===== src/rtl/imm_ext_pkg.sv =====
// Shared definitions for the immediate-extension unit: mode encodings and widths.
package imm_ext_pkg;

  localparam int MODE_W = 2;

  localparam logic [MODE_W-1:0] MODE_SIGN   = 2'd0;
  localparam logic [MODE_W-1:0] MODE_ZERO   = 2'd1;
  localparam logic [MODE_W-1:0] MODE_UPPER  = 2'd2;
  localparam logic [MODE_W-1:0] MODE_BRANCH = 2'd3;

endpackage : imm_ext_pkg


===== src/rtl/imm_ext_core.sv =====
// Combinational immediate extender: sign, zero, upper (LUI) and branch-offset forms.
// Kept free of state so decode-stage users can reuse it directly.
module imm_ext_core
  import imm_ext_pkg::*;
#(
  parameter int IN_W     = 16,
  parameter int OUT_W    = 32,
  parameter int BR_SHIFT = 2
) (
  input  logic [IN_W-1:0]   imm,
  input  logic [MODE_W-1:0] mode,
  output logic [OUT_W-1:0]  ext
);

  localparam int PAD = OUT_W - IN_W;

  // Reject configurations where the shifted branch offset would lose bits.
  if (IN_W < 1) begin : g_bad_in_w
    $error("imm_ext_core: IN_W must be at least 1");
  end
  if (BR_SHIFT < 0 || BR_SHIFT > 4) begin : g_bad_shift
    $error("imm_ext_core: BR_SHIFT must be in 0..4");
  end
  if (OUT_W < IN_W + BR_SHIFT) begin : g_bad_out_w
    $error("imm_ext_core: OUT_W must be >= IN_W + BR_SHIFT");
  end

  logic [OUT_W-1:0] sign_ext;
  logic [OUT_W-1:0] zero_ext;
  logic [OUT_W-1:0] upper_ext;
  logic [OUT_W-1:0] branch_ext;

  // Sign extension comes from casting the signed immediate up to the output width.
  assign sign_ext   = OUT_W'($signed(imm));
  assign zero_ext   = OUT_W'(imm);
  assign upper_ext  = zero_ext << PAD;
  assign branch_ext = sign_ext << BR_SHIFT;

  // Select the extension form requested by the mode field.
  always_comb begin
    ext = sign_ext;
    case (mode)
      MODE_SIGN:   ext = sign_ext;
      MODE_ZERO:   ext = zero_ext;
      MODE_UPPER:  ext = upper_ext;
      MODE_BRANCH: ext = branch_ext;
      default:     ext = sign_ext;
    endcase
  end

endmodule : imm_ext_core


===== src/rtl/imm_ext_pipe.sv =====
// Pipelined immediate extender with a valid/ready handshake, a one-entry skid
// register behind the output register, and a saturating transfer counter.
module imm_ext_pipe
  import imm_ext_pkg::*;
#(
  parameter int IN_W     = 16,
  parameter int OUT_W    = 32,
  parameter int BR_SHIFT = 2,
  parameter int CNT_W    = 16
) (
  input  logic              clk,
  input  logic              rst_n,
  input  logic              in_valid,
  output logic              in_ready,
  input  logic [IN_W-1:0]   in_imm,
  input  logic [MODE_W-1:0] in_mode,
  output logic              out_valid,
  input  logic              out_ready,
  output logic [OUT_W-1:0]  out_data,
  output logic [MODE_W-1:0] out_mode,
  output logic [CNT_W-1:0]  xfer_cnt
);

  logic [OUT_W-1:0]  in_ext;
  logic              skid_valid;
  logic [OUT_W-1:0]  skid_data;
  logic [MODE_W-1:0] skid_mode;
  logic              accept;
  logic              out_fire;
  logic              out_load;

  imm_ext_core #(
    .IN_W     (IN_W),
    .OUT_W    (OUT_W),
    .BR_SHIFT (BR_SHIFT)
  ) u_core (
    .imm  (in_imm),
    .mode (in_mode),
    .ext  (in_ext)
  );

  assign accept   = in_valid & in_ready;
  assign out_fire = out_valid & out_ready;
  assign out_load = ~out_valid | out_ready;

  // Output register and skid: skid has priority so order is preserved; in_ready
  // is registered from the next skid state so it never depends on out_ready.
  always_ff @(posedge clk or negedge rst_n) begin
    if (!rst_n) begin
      out_valid  <= 1'b0;
      out_data   <= '0;
      out_mode   <= '0;
      skid_valid <= 1'b0;
      skid_data  <= '0;
      skid_mode  <= '0;
      in_ready   <= 1'b1;
    end else if (out_load) begin
      if (skid_valid) begin
        out_valid  <= 1'b1;
        out_data   <= skid_data;
        out_mode   <= skid_mode;
        skid_valid <= 1'b0;
        in_ready   <= 1'b1;
      end else if (accept) begin
        out_valid <= 1'b1;
        out_data  <= in_ext;
        out_mode  <= in_mode;
        in_ready  <= 1'b1;
      end else begin
        out_valid <= 1'b0;
        in_ready  <= 1'b1;
      end
    end else if (accept) begin
      skid_valid <= 1'b1;
      skid_data  <= in_ext;
      skid_mode  <= in_mode;
      in_ready   <= 1'b0;
    end
  end

  // Count output transfers, holding at all-ones instead of wrapping.
  always_ff @(posedge clk or negedge rst_n) begin
    if (!rst_n) begin
      xfer_cnt <= '0;
    end else if (out_fire && (xfer_cnt != {CNT_W{1'b1}})) begin
      xfer_cnt <= xfer_cnt + 1'b1;
    end
  end

endmodule : imm_ext_pipe


===== config.mk =====
export PLATFORM = asap7
export DESIGN_NAME = imm_ext_pipe
export DESIGN_NICKNAME = d
export VERILOG_FILES = /design/src/rtl/imm_ext_pkg.sv /design/src/rtl/imm_ext_core.sv /design/src/rtl/imm_ext_pipe.sv
export SDC_FILE = /design/constraint.sdc
export NUM_CORES = 1
export LEC_CHECK = 0
export ABC_AREA = 1
export BUFFER_PORTS_ARGS = -buffer_cell BUFx2_ASAP7_75t_R
export CAP_MARGIN = 20
export CELL_PAD_IN_SITES_DETAIL_PLACEMENT = 0
export CELL_PAD_IN_SITES_GLOBAL_PLACEMENT = 1
export CORE_MARGIN = 1
export CORE_UTILIZATION = 25
export CORNER = BC
export CTS_CLUSTER_SIZE = 10
export DETAILED_ROUTE_END_ITERATION = 16
export GPL_TIMING_DRIVEN = 0
export PLACE_DENSITY_LB_ADDON = 0.1
export SLEW_MARGIN = 40
export SYNTH_ARGS = -nofsm -noshare
export SYNTH_HDL_FRONTEND = slang
export SYNTH_SLANG_ARGS = --single-unit

===== constraint.sdc =====
# times in ps, capacitances in fF
create_clock -name clk -period 170 [get_ports clk]
set_input_delay 8.5 -clock clk [delete_from_list [all_inputs] [get_ports clk]]
set_output_delay 8.5 -clock clk [all_outputs]
set_load 2 [all_outputs]

==> metrics.cfg, run 1 <==
[yosys]
syn_avg_cell_area_um2 = 0.142
synth_top_area_cell = DFFASRHQNx1
synth_comb_area_leader = compound AO/OA/AOI/OAI gates
synth-simple-area-share = 0.189
synthAdderAreaFrac = 0
syn_inst = 504
synth_top_area_share = 0.461
ys_seq_elements = 87
synth_compound_area_frac = 0.236
synth_cell_types = 24
yosys_warnings = 1
synth-seq-area-share = 0.461
syn_area_um2 = 71.6
synth_xor_area_frac = 0.0336
synth_area_leaders = DFFASRHQNx1 46%, NOR2x1 9.4%, AO21x1 7.8%

[timing]
worst_clock_skew_ps = 2.99
fin_crit_sh = 0.986
grt_setup_unrepaired = true
hold_viol = 0
fmax_mhz = 5970
period_needed_ps = 168
fin_tns_setup_ps = 0
drv_slew = 0
slew_headroom = 0.596
worst-slew-pin-transition_ps = 129
setup_viol = 0

[worst_setup_path]
critPathTopFamily = simple AND/OR/NAND/NOR gates
crit_path_end_kind = register
path_class = reg2reg
start_kind = register
worst_ep_required_time_ps = 206
cp_common_cell = NOR2x2
cp-startpoint = in_ready$_DFFE_PN1P_
critPathSlowestCell = DFFASRHQNx1
cp_cell_sequence = NOR2x1, NOR2x2, NOR2x2, INVx4, BUFx6f, BUFx3, NAND2x1, OAI21x1
worst-path-buf-inv = 3
max_stage_delay_ps = 47
r2r_setup_slack_ps = 2
worstPathMaxFanout = 7
r2r-start = in_ready$_DFFE_PN1P_
arrival_ps = 204

[clocking]
cts_sinks = 87
htreeDepth = 3
clk_root_buffer_cell = BUFx4
clk_latency_ps = 50
clk_pin_slew_worst_paths_ps = 20
numCtsBuffers = 9
cts_tree = built
cts_buffer_depth = 2

[power]
total_power_mw = 3.09
power_density_nw_per_um2 = 33100
ir_drop_mv = 5.05
p_leak_nw = 46.2

[place]
dp_hpwl_um = 1320
place.gp.congestion = 0.532
post-place-cells = 788
dpl-instance-area_um2 = 85.1
io_buffers = 71

[detailed_routing]
wl_um = 1830
wl_per_cell_um = 2.10
ant_nets = 0
highest_layer = M5
post-route-drc-count = 0
wl_m3_um = 869
m4WireLength_um = 79
wl_m2_um = 831
vias_per_cell = 6.04
vias = 5273
drtIter0Drc = 77
firstDrtPassIters = 4

[floorplanning]
die_area_um2 = 358
initial_utilization = 0.254
num_rows = 62
fp.coreArea_um2 = 282
die_h_um = 18.9
die_w_um = 18.9
ios = 74

[grt]
grt_first_pass_wirelength_um = 2810
grt_overflow_total = 0
grt_pass1_vias = 5043
grt_max_degree = 36
grtUsageTotal = 0.0633

[finish]
diodes = 0
nNetsFinal = 766
final_area_um2 = 93.3
drive_gt1_frac = 0.339
final_cells = 873
syn2layout_area_growth_pct = 30.2

[hold_path]
hp-start = in_imm[7]
min_path_type = in2reg

[flow_run]
cap_viol_max_count = 0

[run_status]
run_status = completed

==> per-stage QoR <==
| step | util | hold slack, ps | setup slack [ps] |
|---|---|---|---|
| floorplan | - | -17.3 | 0.687 |
| global placement | 0.298 | 28.1 | -19.9 |
| detailed placement | 0.302 | 25.9 | -19.7 |
| CTS | 0.327 | 0.215 | -3.28 |
| global route | 0.331 | 0.467 | -5.83 |
| finish | 0.331 | 2.24 | 2.43 |
==> worst reg2reg max path, stage delays in order, from the launching register on <==
cell and delay [ps]:
DFFASRHQNx1 47, NOR2x1 20, NOR2x2 14, NOR2x2 14, INVx4 13, BUFx6f 20, BUFx3 14, NAND2x1 7
OAI21x1 6
==> worst paths after layout <==
kind,endpoint,cells after the start
max in group asynchronous,in_ready$_DFFE_PN1P_,7
setup reg to reg,out_data[25]$_DFFE_PN0P_,8
min in group asynchronous,out_data[13]$_DFFE_PN0P_,6
hold / removal,out_data[23]$_DFFE_PN0P_,5
setup / recovery,out_data[25]$_DFFE_PN0P_,8
hold reg to reg,out_data[24]$_DFFE_PN0P_,1
==> metal layers <==
layer	vias to the layer above	track usage
M5	0	0.0174
M4	54	0.0153
M3	211	0.123
M6	0	0
M2	2987	0.154
M1	2021	-
M7	-	0
==> timing repair <==
action                                  CTS  global route
hold buffers                             34             1
resized for setup                         5            17
pin swaps                                 9             3
endpoints found under the setup margin   76            61
hold endpoints to repair                119             1
setup buffers                            27             7
gates cloned                              1             0
==> layout by cell type (no fill, tap or decap), types with 15 or more instances in the layout <==
cell type / count
AND3x1: 15
AO21x1: 64
AOI22x1: 24
BUFx2: 120
BUFx3: 42
DFFASRHQNx1: 87
INVx1: 60
NAND2x1: 40
NOR2x1: 74
OA21x2: 25
OAI21x1: 18
TIEHIx1: 87
XOR2x2: 15
==> cell type report <==
| class | instances | area, µm² |
|---|---|---|
| Inverter | 65 | 3.03 |
| Tap cell | 124 | 3.62 |
| Buffer | 30 | 2.84 |
| Timing Repair Buffer | 144 | 11.9 |
| Clock inverter | 1 | 0.0875 |
| Sequential cell | 87 | 33.0 |
| Fill cell | 1456 | 189 |
| Tie cell | 87 | 3.81 |
| Clock buffer | 15 | 1.88 |
| Multi-Input combinational cell | 320 | 33.1 |
==> flip-flops by register name, indices dropped and copies added, names as in the netlist <==
signal / cells
skid_valid: 1
out_valid: 1
out_mode: 2
xfer_cnt: 16
out_data: 32
in_ready: 1
skid_data: 32
skid_mode: 2
==> Yosys cell counts (all sizes together) <==
library cell  number
AND2               6
AND3              15
AO21              64
AO22              14
AOI21             11
AOI22             24
BUF               31
DFFASRHQN         87
INV               65
NAND2             43
NOR2              84
OA21              25
OAI21             18
OR3                1
TIEHI              1
XOR2              15
==> cell families after synthesis <==
| family | after synthesis |
|---|---|
| AND/OR/NAND/NOR | 149 |
| buffers and inverters | 96 |
| XOR/XNOR | 15 |
| other | 1 |
| AO/OA/AOI/OAI | 156 |
| flip-flops | 87 |
==> where the power goes <==
| part | leakage, nW | internal [mW] | total [mW] | switching [mW] |
|---|---|---|---|---|
| Combinational | 34.5 | 0.679 | 1.38 | 0.697 |
| Clock | 1.60 | 0.277 | 0.551 | 0.274 |
| Sequential | 10.1 | 0.989 | 1.16 | 0.169 |
No activity file was read; power rests on OpenSTA's default activity.
==> run 2, diff against run 1 <==
- CORE_MARGIN: 1 -> not set
- GPL_TIMING_DRIVEN: 0 -> not set
==> metrics.cfg, run 2 (same netlist as run 1, synthesis figures left out) <==
[run_status]
run_status = complete, but fails checks
violations = negative setup slack

[detailed_routing]
wl_m2_um = 815  ; -1.9%
wl_per_cell_um = 2.05  ; -2.3%
wl_um = 1780  ; -2.7%
firstDrtPassIters = 4  ; unchanged
wl_m3_um = 828  ; -4.7%
drtIter0Drc = 82  ; +6.5%
post-route-drc-count = 0  ; unchanged
highest_layer = M6
ant_nets = 0  ; unchanged
m4WireLength_um = 78  ; -1.3%
vias = 5170  ; -2.0%
vias_per_cell = 5.95  ; -1.5%

[place]
dpl-instance-area_um2 = 86.3  ; +1.3%
dp_hpwl_um = 1260  ; -4.5%
io_buffers = 73  ; +2.8%
place.gp.congestion = 0.533  ; +0.26%

[timing]
fin_ws_ps = -1.10  ; -3.53 ps
fmax_mhz = 5840  ; -2.1%
setup_viol = 3  ; +3
fin_crit_sh = 1.01  ; +0.0208
slew_headroom = 0.730  ; +0.133
grt_setup_unrepaired = true
period_needed_ps = 171  ; +3.53 ps
worst-slew-pin-transition_ps = 86.5  ; -42.6 ps
drv_slew = 0  ; unchanged
worst_clock_skew_ps = 3.36  ; +0.363 ps
hold_viol = 0  ; unchanged

[finish]
fillerInstances = 1426  ; -2.1%
final_area_um2 = 92.3  ; -1.0%
multi_input_area_um2 = 33.1  ; -0.18%
ff_latch_area_um2 = 33.0  ; unchanged
reg_top3 = out_data (32), skid_data (32), xfer_cnt (16)
syn2layout_area_growth_pct = 28.9
mostFrequentLayoutCells = 115 x BUFx2, 87 x DFFASRHQNx1, 87 x TIEHIx1
diodes = 0  ; unchanged
nNetsFinal = 763  ; -0.39%
drive_gt1_frac = 0.334  ; -0.00489
final_common_cell = BUFx2

[grt]
grt_max_degree = 55  ; +53%
grtUsageTotal = 0.0619  ; -0.00139
grt_overflow_total = 0  ; unchanged
grt_pass1_vias = 5050  ; +0.14%
grt_first_pass_wirelength_um = 2770  ; -1.5%

[floorplanning]
die_w_um = 18.9  ; unchanged
die_area_um2 = 358  ; unchanged
fp.coreArea_um2 = 282  ; unchanged
die_h_um = 18.9  ; unchanged
ios = 74  ; unchanged
num_rows = 62  ; unchanged
initial_utilization = 0.254  ; unchanged

[worst_setup_path]
ff2ff_path_depth = 7  ; -1
arrival_ps = 207  ; +3 ps
crit_path_end_kind = register
worstPathMaxFanout = 13  ; +6
path_class = reg2reg
r2r_setup_slack_ps = -1  ; -4 ps
start_kind = register
timing.rr.end = xfer_cnt[4]$_DFFE_PN0P_
worst_ep_required_time_ps = 206  ; about the same
r2r-start = xfer_cnt[0]$_DFFE_PN0P_

[power]
ir_drop_mv = 4.54  ; -10%
power_density_nw_per_um2 = 32300  ; -2.3%
total_power_mw = 2.98  ; -3.3%
p_leak_nw = 45.3  ; -1.9%

[clocking]
numCtsBuffers = 9  ; unchanged
cts_tree = built
htreeDepth = 3  ; unchanged
cts_sinks = 87  ; unchanged
clk_root_buffer_cell = BUFx4
clk_pin_slew_worst_paths_ps = 22  ; +2 ps
cts_buffer_depth = 2  ; unchanged
clk_latency_ps = 50  ; about the same

[flow_run]
cap_viol_max_count = 0  ; unchanged

[hold_path]
whs_endpoint = skid_data[31]$_DFFE_PN0P_
hp-start = in_imm[15]
min_path_cells = 5  ; unchanged
min_path_type = in2reg

## run 2: changes by cell type in the layout (fill, tap and decap cells not counted), moves of 2 or more
cell | before | now
BUFx12 | 2 | 0
BUFx12f | 0 | 3
BUFx16f | 3 | 0
BUFx2 | 120 | 115
BUFx3 | 42 | 44
BUFx4f | 4 | 0
BUFx6f | 7 | 9
INVx3 | 0 | 4
## run 2: per-layer routing
metal	vias up	global-route usage
M1	2014	-
M2	2910	0.150
M3	193	0.118
M4	50	0.0159
M5	3	0.0184
M6	0	0
M7	-	0
## run 2: worst max-delay path by stage
stage / slack [ps] / cells after the start / startpoint / endpoint
2_1_floorplan: 0.7 / 7 / xfer_cnt[3]$_DFFE_PN0P_ / xfer_cnt[14]$_DFFE_PN0P_
3_3_place_gp: 2 / 7 / xfer_cnt[5]$_DFFE_PN0P_ / xfer_cnt[15]$_DFFE_PN0P_
3_5_place_dp: 2 / 7 / xfer_cnt[5]$_DFFE_PN0P_ / xfer_cnt[15]$_DFFE_PN0P_
4_1_cts: 0.2 / 7 / xfer_cnt[12]$_DFFE_PN0P_ / xfer_cnt[5]$_DFFE_PN0P_
5_1_grt: -7 / 6 / xfer_cnt[13]$_DFFE_PN0P_ / xfer_cnt[0]$_DFFE_PN0P_
6_report: -1 / 7 / xfer_cnt[0]$_DFFE_PN0P_ / xfer_cnt[4]$_DFFE_PN0P_
## run 2: final cells by class
class                           instances  area share
Multi-Input combinational cell        320       0.358
Sequential cell                        87       0.357
Tie cell                               87      0.0412
Clock inverter                          5     0.00442
Tap cell                              124      0.0392
Inverter                               65      0.0325
Timing Repair Buffer                  171       0.155
Clock buffer                           10      0.0118
## run 2: critical path, cell delays in order (launching register included)
cell	delay [ps]
DFFASRHQNx1	52
NOR2x2	16
NAND2x2	11
NOR2x2	13
AOI21x1	13
BUFx6f	21
BUFx3	19
OAI21x1	8
## run 2: power breakdown
part	internal, mW	total, mW	switching, mW	leakage (nW)
registers	0.989	1.16	0.169	10.1
logic	0.673	1.37	0.694	34.0
clock network	0.171	0.458	0.287	1.13
total	1.83	2.98	1.15	45.3
## run 2: repair_timing
action                     4_1_cts  5_1_grt
hold endpoints to repair       156        2
setup buffers                    0        9
resized for setup                0       13
hold buffers                    40        2
setup endpoints to repair        0       57
## run 2: metrics by stage
stage                     setup WS (ps)  instances  setup TNS, ps  hold WS, ps   util
final                             -1.10        869          -1.40         2.53  0.327
after floorplan                   0.687        590              0        -17.3      -
after CTS                         0.242        858              0        0.322  0.322
after global routing              -6.98        869           -135       0.0982  0.327
after detailed placement           2.34        803              0         17.3  0.306
after global placement             1.64        803              0         17.2  0.306
